===== src/rtl/alu_pkg.sv =====
// rtl/alu_pkg.sv - shared ALU opcode constants and default datapath width
package alu_pkg;

    localparam int ALU_WIDTH = 32;

    localparam logic [4:0] OP_AND   = 5'b00000;
    localparam logic [4:0] OP_EOR   = 5'b00001;
    localparam logic [4:0] OP_SUB   = 5'b00010;
    localparam logic [4:0] OP_RSB   = 5'b00011;
    localparam logic [4:0] OP_ADD   = 5'b00100;
    localparam logic [4:0] OP_ADC   = 5'b00101;
    localparam logic [4:0] OP_SBC   = 5'b00110;
    localparam logic [4:0] OP_RSC   = 5'b00111;
    localparam logic [4:0] OP_TST   = 5'b01000;
    localparam logic [4:0] OP_TEQ   = 5'b01001;
    localparam logic [4:0] OP_CMP   = 5'b01010;
    localparam logic [4:0] OP_CMN   = 5'b01011;
    localparam logic [4:0] OP_ORR   = 5'b01100;
    localparam logic [4:0] OP_MOV   = 5'b01101;
    localparam logic [4:0] OP_BIC   = 5'b01110;
    localparam logic [4:0] OP_MVN   = 5'b01111;
    localparam logic [4:0] OP_PASSA = 5'b10000;
    localparam logic [4:0] OP_INC4  = 5'b10001;
    localparam logic [4:0] OP_ADD4  = 5'b10010;

    // How the result and C/V flags of an opcode are formed.
    typedef enum logic [1:0] {
        ALU_KIND_ZERO  = 2'd0,
        ALU_KIND_LOGIC = 2'd1,
        ALU_KIND_ARITH = 2'd2
    } alu_kind_e;

endpackage


===== src/rtl/alu_core.sv =====
// rtl/alu_core.sv - combinational ALU with Z/N/C/V flags
module alu_core
    import alu_pkg::*;
#(
    parameter int WIDTH = ALU_WIDTH
) (
    input  logic [WIDTH-1:0] i_a,
    input  logic [WIDTH-1:0] i_b,
    input  logic [4:0]       i_op,
    input  logic             i_cin,
    output logic [WIDTH-1:0] o_result,
    output logic             o_z,
    output logic             o_n,
    output logic             o_c,
    output logic             o_v
);

    // Subtractions reuse the adder as x + ~y + carry, so the adder carry-out
    // is directly NOT borrow and the overflow rule is shared with additions.
    alu_kind_e          w_kind;
    logic [WIDTH-1:0]   w_x;
    logic [WIDTH-1:0]   w_y;
    logic [2:0]         w_k;
    logic [WIDTH-1:0]   w_logic;
    logic [WIDTH+1:0]   w_sum;
    logic [WIDTH-1:0]   w_res;

    // Decode the opcode into adder operands or a bitwise result.
    always_comb begin
        w_kind  = ALU_KIND_ZERO;
        w_x     = '0;
        w_y     = '0;
        w_k     = 3'd0;
        w_logic = '0;
        case (i_op)
            OP_AND, OP_TST: begin w_kind = ALU_KIND_LOGIC; w_logic = i_a & i_b;  end
            OP_EOR, OP_TEQ: begin w_kind = ALU_KIND_LOGIC; w_logic = i_a ^ i_b;  end
            OP_ORR:         begin w_kind = ALU_KIND_LOGIC; w_logic = i_a | i_b;  end
            OP_MOV:         begin w_kind = ALU_KIND_LOGIC; w_logic = i_b;        end
            OP_BIC:         begin w_kind = ALU_KIND_LOGIC; w_logic = i_a & ~i_b; end
            OP_MVN:         begin w_kind = ALU_KIND_LOGIC; w_logic = ~i_b;       end
            OP_PASSA:       begin w_kind = ALU_KIND_LOGIC; w_logic = i_a;        end
            OP_ADD, OP_CMN: begin w_kind = ALU_KIND_ARITH; w_x = i_a; w_y = i_b; end
            OP_ADC: begin
                w_kind = ALU_KIND_ARITH; w_x = i_a; w_y = i_b; w_k = {2'b00, i_cin};
            end
            OP_INC4: begin
                w_kind = ALU_KIND_ARITH; w_x = i_a; w_y = WIDTH'(4);
            end
            OP_ADD4: begin
                w_kind = ALU_KIND_ARITH; w_x = i_a; w_y = i_b; w_k = 3'd4;
            end
            OP_SUB, OP_CMP: begin
                w_kind = ALU_KIND_ARITH; w_x = i_a; w_y = ~i_b; w_k = 3'd1;
            end
            OP_SBC: begin
                w_kind = ALU_KIND_ARITH; w_x = i_a; w_y = ~i_b; w_k = {2'b00, i_cin};
            end
            OP_RSB: begin
                w_kind = ALU_KIND_ARITH; w_x = i_b; w_y = ~i_a; w_k = 3'd1;
            end
            OP_RSC: begin
                w_kind = ALU_KIND_ARITH; w_x = i_b; w_y = ~i_a; w_k = {2'b00, i_cin};
            end
            default: w_kind = ALU_KIND_ZERO;
        endcase
    end

    // Two guard bits: A+B+4 can exceed 2^(WIDTH+1)-1 only by setting bit WIDTH+1.
    assign w_sum = {2'b00, w_x} + {2'b00, w_y} + (WIDTH+2)'(w_k);

    // Select the result and form the carry/overflow flags by operation class.
    always_comb begin
        w_res = '0;
        o_c   = 1'b0;
        o_v   = 1'b0;
        case (w_kind)
            ALU_KIND_LOGIC: begin
                w_res = w_logic;
                o_c   = i_cin;
            end
            ALU_KIND_ARITH: begin
                w_res = w_sum[WIDTH-1:0];
                o_c   = |w_sum[WIDTH+1:WIDTH];
                o_v   = (w_x[WIDTH-1] == w_y[WIDTH-1]) && (w_res[WIDTH-1] != w_x[WIDTH-1]);
            end
            default: w_res = '0;
        endcase
    end

    assign o_result = w_res;
    assign o_z      = (w_res == '0);
    assign o_n      = w_res[WIDTH-1];

endmodule


===== src/rtl/alu_ir_mar_unit.sv =====
// rtl/alu_ir_mar_unit.sv - ALU with instruction register and memory address register
module alu_ir_mar_unit
    import alu_pkg::*;
#(
    parameter int WIDTH = ALU_WIDTH
) (
    input  logic             CLK,
    input  logic             CLR,
    input  logic             IRLd,
    input  logic             MARLd,
    input  logic [WIDTH-1:0] DataIn,
    input  logic [WIDTH-1:0] PA,
    input  logic [WIDTH-1:0] PB,
    input  logic [4:0]       OP,
    input  logic             Cin,
    output logic [WIDTH-1:0] Result,
    output logic             FlagZ,
    output logic             FlagN,
    output logic             FlagC,
    output logic             FlagV,
    output logic [WIDTH-1:0] IROut,
    output logic [WIDTH-1:0] MAROut
);

    logic [WIDTH-1:0] w_result;
    logic [WIDTH-1:0] r_ir;
    logic [WIDTH-1:0] r_mar;

    alu_core #(.WIDTH(WIDTH)) u_alu (
        .i_a      (PA),
        .i_b      (PB),
        .i_op     (OP),
        .i_cin    (Cin),
        .o_result (w_result),
        .o_z      (FlagZ),
        .o_n      (FlagN),
        .o_c      (FlagC),
        .o_v      (FlagV)
    );

    // IR captures memory data, MAR captures the ALU result; reset wins over both loads.
    always_ff @(posedge CLK) begin
        if (CLR) begin
            r_ir  <= '0;
            r_mar <= '0;
        end else begin
            if (IRLd)  r_ir  <= DataIn;
            if (MARLd) r_mar <= w_result;
        end
    end

    assign Result = w_result;
    assign IROut  = r_ir;
    assign MAROut = r_mar;

endmodule


===== config.mk =====
export PLATFORM = ihp-sg13g2
export DESIGN_NAME = alu_ir_mar_unit
export DESIGN_NICKNAME = d
export VERILOG_FILES = /design/src/rtl/alu_pkg.sv /design/src/rtl/alu_core.sv /design/src/rtl/alu_ir_mar_unit.sv
export SDC_FILE = /design/constraint.sdc
export NUM_CORES = 1
export LEC_CHECK = 0
export BUFFER_PORTS_ARGS = -buffer_cell sg13g2_buf_2
export CORE_AREA = 24 24 250 253
export CTS_CLUSTER_SIZE = 6
export DETAILED_ROUTE_END_ITERATION = 8
export DIE_AREA = 0 0 274 277
export GPL_TIMING_DRIVEN = 0
export PLACE_DENSITY = 0.65
export SLEW_MARGIN = 20
export SYNTH_ARGS = -nofsm -noshare
export SYNTH_HDL_FRONTEND = slang
export SYNTH_SLANG_ARGS = --single-unit

===== constraint.sdc =====
create_clock -name CLK -period 4.2 [get_ports CLK]
set_input_delay 0 -clock CLK [delete_from_list [all_inputs] [get_ports CLK]]
set_output_delay 0 -clock CLK [all_outputs]
set_load 0.01 [all_outputs]

==> metrics.cfg, run 1 <==
[power]
total_power_mw = 2.64
switching_share_pct = 29.8
internal_power_mw = 1.85
p_seq_share_pct = 33.6
power.share.clock_pct = 29.8
powerDensity_nw_per_um2 = 101
p_leak_nw = 1670
ir_worst_vdd_v = 0.00212
power.switching_uw = 786
power_frac_comb_pct = 36.7

[grt]
grt_pass1_vias = 14300
grt_start_max_net_pins = 17
grt_overflow_total = 0
grt_pass1_wl_um = 111000
antenna_found_initial = 0
grt_use_total_pct = 12.9

[die]
dieWidth_um = 274
io_pins = 206
core_area_um2 = 50300
die_h_um = 277
nWellTaps = 0
die_area_um2 = 75900
core.rowCount = 59
start_util_pct = 40.2

[worst_hold_path]
holdPathStages = 4
hold_class = in2reg

[cts]
cts_tree = built
clk_path_buf_depth = 2
cts_htree_levels = 4
clock_latency_ns = 0.29
cts.sinks = 64
numCtsBuffers = 17
clockRootBuffer = buf_8
clkSlewWorstSetupHoldPaths_ns = 0.03

[routing]
wl_per_cell_um = 35.1
dr.pass1.iters = 5
drc_errors = 0
dr_total_vias = 15800
drt_iter0_markers = 1675
drt-total-wl_um = 79500
vias_per_cell = 6.97
ant_nets = 0

[synth]
ys_ff_latch = 64
synth_largest_area_cell = dfrbpq_1
ys.warnings.count = 1
syn_area_per_cell_um2 = 11.6
synth_top_area_share_pct = 15.5
synth_ff_type = dfrbpq_1
synth_cells = 1747
synthTopCellsByArea = dfrbpq_1 15%, a21oi_1 7.9%, o21ai_1 7.6%, nor2_1 6.0%, buf_1 5.7%
synth_cell_types = 41
syn-cell-area_um2 = 20200
ys_seq_area_share_pct = 15.5

[worst_setup_path]
cp-start-kind = input port
cp_max_fo = 8
r2r_end = IROut[1]
rr_startpoint = IROut[1]
slowest_delay_ns = 0.22
cp_common_cell = buf_1
crit_path_end_kind = output pin
regToRegSetupSlack_ns = 3.32
required_ns = 4.20
reg2regPathDepth = 3
crit_path_end = FlagZ
crit_slowest_cell = nand4_1
cp.arrival_ns = 4.13
crit_type = in2out
cp-startpoint = OP[4]

[sta]
period_share_pct = 98.3
min_period_ns = 4.13
clock_skew_ns = 0
relSlewSlack_pct = 82.3
fin_ws_ns = 0.0707
slew_violations = 0
drv_fanout = 1
finalSetupTns_ns = 0
hold_ws_ns = 0.0553
tightest_slew_ns = 0.443
max_clock_freq_mhz = 242
rsz0062_at_grt = true
setup_violations = 0
finalHoldViolations = 0

[placed_design]
dp_slack_ns = -0.909
dp_hpwl_um = 63300
finalWeightedCongestion = 0.599
io_buffers = 140
dp.cells = 2086
placed_area_um2 = 23000

[status]
status = finished, violations left
violations = fanout limit

[cells_and_area]
area_delta_synth_final_pct = 29.0
design_area_um2 = 26100
layout-drive-gt1-share_pct = 17.1
mostFrequentLayoutCells = 355 x buf_1, 193 x buf_2, 173 x a21oi_1
fin_util_pct = 51.9
nFillCells = 3043
stdcell_count = 2264
layout.area.seq_um2 = 3140
multi_input_area_um2 = 14100
antenna_cells = 0
layout_commonest_cell = buf_1
nets = 2372

[flow_run]
maxCapViolations = 0

-- cells in the mapped netlist (all sizes together), types with 10 or more instances --
cell    count
nand2     153
a21o       51
nor3       66
nand3b     19
nand2b     74
and2       43
or4        13
buf       260
or2        25
and3       10
nor4       31
a21oi     187
a221oi     65
nor2b      46
o21ai     170
mux4       20
xnor2      38
a22oi      55
inv        61
mux2       14
dfrbpq     64
nor2      173
xor2       14
nand3      55
nand4      23
-- flip-flops by register name (all words and copies together) (netlist names) --
signal  count
IROut      32
MAROut     32
-- power by group through the flow --
stage | Sequential (mW) | Combinational (mW) | Clock [mW]
3_5_place_dp | 0.892 | 0.844 | 0
6_report | 0.887 | 0.969 | 0.787
3_3_place_gp | 0.890 | 0.793 | 0
2_1_floorplan | 0.899 | 0.526 | 0
4_1_cts | 0.886 | 0.884 | 0.790
5_1_grt | 0.889 | 1.04 | 0.814
-- area by class of cell --
class	instances	share of cell area, %
Inverter	61	1.30
Multi-Input combinational cell	1361	53.9
Clock buffer	17	2.87
Timing Repair Buffer	448	17.4
Buffer	249	10.8
Sequential cell	64	12.0
Tie cell	64	1.78
-- worst max-delay path, delay by kind of cell --
kind | cells | cell delay [ns]
buf+inv | 22 | 1.92
xor+xnor | 3 | 0.39
mux | 2 | 0.36
compound gates | 1 | 0.14
simple gates | 9 | 1.30
-- layer usage --
layer   up-vias  routed length [um]  GRT usage [%]
Metal4       92               10700           1.96
Metal3     1306               35500           21.0
Metal2     7246               32700           29.9
Metal1     7131                   -              -
Metal5        -                 627         0.0448
-- cell families after synthesis --
| kind of cell | synth area share, % |
|---|---|
| AND/OR/NAND/NOR | 33.0 |
| AO/OA/AOI/OAI | 27.1 |
| buffers and inverters | 15.6 |
| flip-flops | 15.5 |
| XOR/XNOR | 3.73 |
| multiplexers | 5.02 |
| other | 0.0359 |
-- worst min-delay path by stage --
| stage | slack [ns] | end | start |
|---|---|---|---|
| after floorplan | 0.11 | IROut[0] | DataIn[0] |
| after global placement | 0.18 | IROut[10] | DataIn[10] |
| after detailed placement | 0.18 | IROut[24] | DataIn[24] |
| after CTS | 0.04 | MAROut[28] | MARLd |
| after global routing | 0.05 | MAROut[28] | MARLd |
| final | 0.06 | MAROut[28] | MARLd |
-- what timing repair did --
action | CTS | global route
gates resized for setup | 62 | 100
gates cloned | 0 | 0
setup endpoints to repair | 14 | 8
hold buffers | 36 | 0
endpoints found under the hold margin | 32 | 0
pin swaps | 20 | 84
setup buffers | 35 | 100
(Power assumes the default switching activity.)
==> run 2, diff against run 1 <==
CORE_AREA = 22 22 248 251   (was 24 24 250 253)
DIE_AREA = 0 0 270 273   (was 0 0 274 277)
==> run 2 against run 1 <==
  * Die area fell by 2.9%
  * Non-clock buffer count fell by 28
  * Clock power barely moved
  * Critical path type unchanged
  * The run still ends with fanout limit unresolved
==> metrics.cfg, run 2 (same netlist as run 1, synthesis figures left out) <==
[status]
violations = fanout limit
status = finished, violations left

[placed_design]
finalWeightedCongestion = 0.601
placed_area_um2 = 23000
io_buffers = 140
dp_slack_ns = -0.860
dp_hpwl_um = 63000

[cells_and_area]
layout.area.seq_um2 = 3140
design_area_um2 = 25700
layout_commonest_cell = buf_1
nets = 2344
multi_input_area_um2 = 14100
area_delta_synth_final_pct = 27.0
antenna_cells = 0
layout-drive-gt1-share_pct = 17.6
mostFrequentLayoutCells = 329 x buf_1, 195 x buf_2, 170 x a21oi_1, 170 x o21ai_1, 166 x nor2_1
nFillCells = 3171

[power]
internal_power_mw = 1.84
p_leak_nw = 1740
power.share.clock_pct = 30.0
p_seq_share_pct = 33.9
switching_share_pct = 29.6
powerDensity_nw_per_um2 = 102
ir_worst_vdd_v = 0.00291
power_frac_comb_pct = 36.1
total_power_mw = 2.61
power.switching_uw = 774

[grt]
grt_overflow_total = 0
grt_pass1_wl_um = 110000
antenna_found_initial = 0
grt_pass1_vias = 14300
grt_use_total_pct = 13.4
grt_start_max_net_pins = 17

[worst_setup_path]
cp.arrival_ns = 4.08
slowest_delay_ns = 0.25
crit_slowest_cell = or4_1
cp-start-kind = input port
crit_cells = 31
reg2regPathDepth = 3
cp_max_fo = 8
cp_common_cell = buf_2
critical_path.top_delay_family = simple AND/OR/NAND/NOR gates
crit_path_end_kind = output pin
path_buf_inv = 12
required_ns = 4.20
crit_type = in2out

[sta]
finalHoldViolations = 0
max_clock_freq_mhz = 245
setup_violations = 0
relSlewSlack_pct = 79.4
fin_ws_ns = 0.124
clock_skew_ns = 0
drv_fanout = 1
tightest_slew_ns = 0.516
hold_ws_ns = 0.0762
period_share_pct = 97.1
slew_violations = 0
min_period_ns = 4.08

[cts]
clockRootBuffer = buf_8
cts_tree = built
clk_path_buf_depth = 2
numCtsBuffers = 17
cts_htree_levels = 4
clkSlewWorstSetupHoldPaths_ns = 0.03
cts.sinks = 64
clock_latency_ns = 0.30

[die]
core_area_um2 = 51200
dieWidth_um = 270
core.rowCount = 60
die_h_um = 273
start_util_pct = 39.6
nWellTaps = 0
die_area_um2 = 73700
io_pins = 206

[routing]
drt-total-wl_um = 77800
wl_per_cell_um = 34.8
drc_errors = 0
wl_metal2_um = 32400
dr_total_vias = 15400
ant_nets = 0
routed-wl-metal3_um = 34500
dr.pass1.iters = 7
dr_wl_metal4_um = 10000
drt_iter0_markers = 1443
vias_per_cell = 6.91
routed.top_layer = Metal5

[worst_hold_path]
hold_class = in2reg
holdPathStages = 4

[flow_run]
maxCapViolations = 0

[run 2: cell count changes in the layout (fill, tap and decap cells not counted), sizes merged]
cell	change
buf	-28
[run 2: cell type report]
class,count,share of cell area [%]
multi-input combinational,1361,54.9
timing repair buffer,415,15.9
sequential,64,12.2
buffer,254,11.0
clock buffer,17,2.91
tie,64,1.81
inverter,61,1.32
[run 2: worst paths after layout]
kind | endpoint | startpoint | slack, ns
setup / recovery | FlagZ | OP[2] | 0.12
hold / removal | MAROut[30] | MARLd | 0.08
setup reg to reg | IROut[1] | IROut[1] | 3.36
hold reg to reg | IROut[27] | IROut[27] | 0.30
[run 2: repair_timing]
item                       4_1_cts  5_1_grt
pin swaps                       24       65
hold buffers                    36        0
setup buffers                   41       61
hold endpoints to repair        32        0
gates resized for setup         63       86
setup endpoints to repair       13        7
[run 2: worst reg2reg max path: stages, from the launching register on]
cell	delay [ns]
dfrbpq_1	0.19
nand2b_1	0.08
a21oi_1	0.08
dlygate4sd3_1	0.37
[run 2: per-layer routing]
layer	vias up	track usage (%)
Metal4	99	2.21
Metal1	7083	-
Metal5	-	0.294
Metal3	1179	21.2
Metal2	7086	31.2
[run 2: power by group through the flow]
| stage | combinational, mW | sequential, mW | clock, mW |
|---|---|---|---|
| after floorplan | 0.526 | 0.899 | 0 |
| after global routing | 1.01 | 0.889 | 0.814 |
| after CTS | 0.882 | 0.886 | 0.791 |
| after global placement | 0.791 | 0.890 | 0 |
| final | 0.945 | 0.886 | 0.784 |
| after detailed placement | 0.843 | 0.892 | 0 |
[run 2: through the flow]
| stage | std cells | util (%) | setup TNS [ns] |
|---|---|---|---|
| after global routing | 2236 | 50.3 | -0.0255 |
| final | 2236 | 50.3 | 0 |
| after floorplan | 1810 | - | 0 |
| after CTS | 2179 | 48.4 | 0 |
| after global placement | 1950 | 42.9 | 0 |
| after detailed placement | 2087 | 44.9 | -6.52 |
==> run 3, diff against run 2 <==
ABC_AREA = 1   (was not set)
CORE_AREA = 22 22 207 192   (was 22 22 248 251)
DIE_AREA = 0 0 229 214   (was 0 0 270 273)
PLACE_DENSITY = 0.69   (was 0.65)
==> run 3 against run 2 <==
  * The run still ends with fanout limit unresolved
  * Largest cell class unchanged
  * Critical path type unchanged
  * Global-route usage decreased by 3.0 points
  * Area after synthesis down 40%
  * Via count decreased by 43%
  * Setup slack improved by 0.092 ns
  * Sequential cell count is the same
  * Combinational power is 39% lower
  * Non-clock buffer count down 289
  * Sequential power up 1%
==> metrics.cfg, run 3 <==
[grt]
grt_pass1_wl_um = 57400
top_usage_layer = Metal2
grt_use_total_pct = 10.4
antenna_found_initial = 0
use_metal2_pct = 25.6
grt_pass1_vias = 8347
grt_start_max_net_pins = 17
grt_use_metal4_pct = 0.528
gr-usage-metal3_pct = 16.4
grt_overflow_total = 0

[sta]
clock_skew_ns = 0
period_share_pct = 94.9
rsz0062_at_grt = true
min_period_ns = 3.98
tightest_slew_ns = 0.471
max_clock_freq_mhz = 251
slew_violations = 0
drv_fanout = 1
finalHoldViolations = 0
relSlewSlack_pct = 81.2
setup_violations = 0
finalSetupTns_ns = 0

[routing]
drt-total-wl_um = 39600
drt_iter0_markers = 564
dr.pass1.iters = 5
drc_errors = 0
dr_total_vias = 8771
wl_per_cell_um = 26.2
ant_nets = 0
vias_per_cell = 5.80

[synth]
yosysMostFrequentCell = nand2_1
ys_seq_area_share_pct = 25.8
synthTopCellsByArea = dfrbpq_1 26%, o21ai_1 11%, nand2_1 9.9%, nor2_1 9.4%, a21oi_1 7.0%
synth_largest_area_cell = dfrbpq_1
synth_ff_type = dfrbpq_1
synth_cell_types = 33
syn-cell-area_um2 = 12100
synth_cells = 1110
ys_ff_latch = 64
ys_top_cells_by_count = 165 x nand2_1, 157 x nor2_1, 143 x o21ai_1, 136 x inv_1, 93 x a21oi_1
synth_top_area_share_pct = 25.8
ys.warnings.count = 1
syn_area_per_cell_um2 = 10.9

[die]
io_pins = 206
core.rowCount = 44
die_h_um = 214
core_area_um2 = 30700
start_util_pct = 39.5
dieWidth_um = 229
die_area_um2 = 49000
nWellTaps = 0

[worst_setup_path]
r2r_end = IROut[16]
regToRegSetupSlack_ns = 3.38
crit_path_end_kind = output pin
rr_startpoint = IROut[16]
cp_common_cell = nand2_2
crit_type = in2out
cp_max_fo = 6
slowest_delay_ns = 0.17
required_ns = 4.20
cp-start-kind = input port
crit_slowest_cell = and3_2
reg2regPathDepth = 3
cp.arrival_ns = 3.98

[cts]
clock_latency_ns = 0.29
clockRootBuffer = buf_8
clkSlewWorstSetupHoldPaths_ns = 0.03
cts_htree_levels = 4
cts.sinks = 64
clk_path_buf_depth = 2
cts_tree = built
numCtsBuffers = 17

[placed_design]
io_buffers = 192
finalWeightedCongestion = 0.561
dp_hpwl_um = 32500

[cells_and_area]
area_delta_synth_final_pct = 36.5
mostFrequentLayoutCells = 195 x buf_2, 152 x nor2_1, 144 x nand2_1
layout_commonest_cell = buf_2
layout-drive-gt1-share_pct = 20.6
nets = 1620
antenna_cells = 0

[status]
violations = fanout limit
status = finished, violations left

[worst_hold_path]
holdPathStages = 3
hold_start = MARLd
min_to = MAROut[20]
hold_class = in2reg

[power]
powerDensity_nw_per_um2 = 136
p_leak_nw = 973
ir_worst_vdd_v = 0.00279
total_power_mw = 2.26

[flow_run]
maxCapViolations = 0

## run 3: cell count changes in the layout (fill, tap and decap cells not counted), moves of 36 or more
cell / change
a21o_1: -45
buf_8: -38
buf_1: -188
inv_1: +78
a21oi_1: -77
buf_4: -57
nand2_2: +36
nand2b_1: -56
and2_1: -36
nor3_1: -52
## run 3: layout make-up
class / instances / area [um^2]
fillers: 1874 / 14200
clock buffers: 17 / 749
plain buffers: 58 / 472
multi-input cells: 845 / 7840
flip-flops and latches: 64 / 3140
tie cells: 64 / 464
repair buffers: 322 / 3110
inverters: 142 / 804
## run 3: cells by family after synthesis
kind of cell	after synthesis	synth area share (%)
and+or+nand+nor	491	33.1
AOI/OAI and AO/OA	321	26.6
other	1	0.0598
xor gates and xnor gates	33	3.95
buffers and inverters	200	10.5
DFF	64	25.8
## run 3: timing repair
item	4_1_cts	5_1_grt
hold endpoints to repair	33	0
setup buffers	4	41
gates resized for setup	4	38
endpoints found under the setup margin	4	14
hold buffers	35	0
pin swaps	5	36
## run 3: worst max-delay path by stage
| stage | startpoint | to | slack [ns] | depth (start not counted) |
|---|---|---|---|---|
| final | OP[2] | FlagZ | 0.22 | 48 |
| after global routing | OP[2] | FlagZ | -0.16 | 48 |
| after CTS | OP[1] | Result[31] | 0.006 | 47 |
| after detailed placement | OP[1] | FlagZ | -0.15 | 44 |
| after global placement | OP[3] | FlagZ | -0.04 | 43 |
| after floorplan | OP[0] | MAROut[31] | 0.63 | 46 |
## run 3: through the flow
step / utilization [%] / hold slack [ns] / instances / worst slack, ns / area, um^2
2_1_floorplan: - / 0.0995 / 1173 / 0.626 / 12600
5_1_grt: 53.9 / 0.0229 / 1512 / -0.157 / 16600
6_report: 53.9 / 0.0292 / 1512 / 0.215 / 16600
4_1_cts: 52.3 / 0.00359 / 1471 / 0.00640 / 16100
3_3_place_gp: 46.6 / 0.168 / 1365 / -0.0403 / 14300
3_5_place_dp: 47.8 / 0.170 / 1415 / -0.147 / 14700
## run 3: where the power goes
part           internal (mW)  switching [mW]
Sequential             0.879          0.0160
Clock                  0.569           0.214
Combinational          0.232           0.347
Total                   1.68           0.577
## run 3: metal layers
layer	share of wire [%]	wire, um
Metal5	0.043	17
Metal3	44	17600
Metal2	50	19800
Metal4	5.6	2230
## run 3: worst max-delay path: cells and delay by family
| family | cells | cell delay (ns) |
|---|---|---|
| AO/OA/AOI/OAI | 2 | 0.20 |
| buffers and inverters | 5 | 0.41 |
| AND/OR/NAND/NOR | 41 | 3.37 |
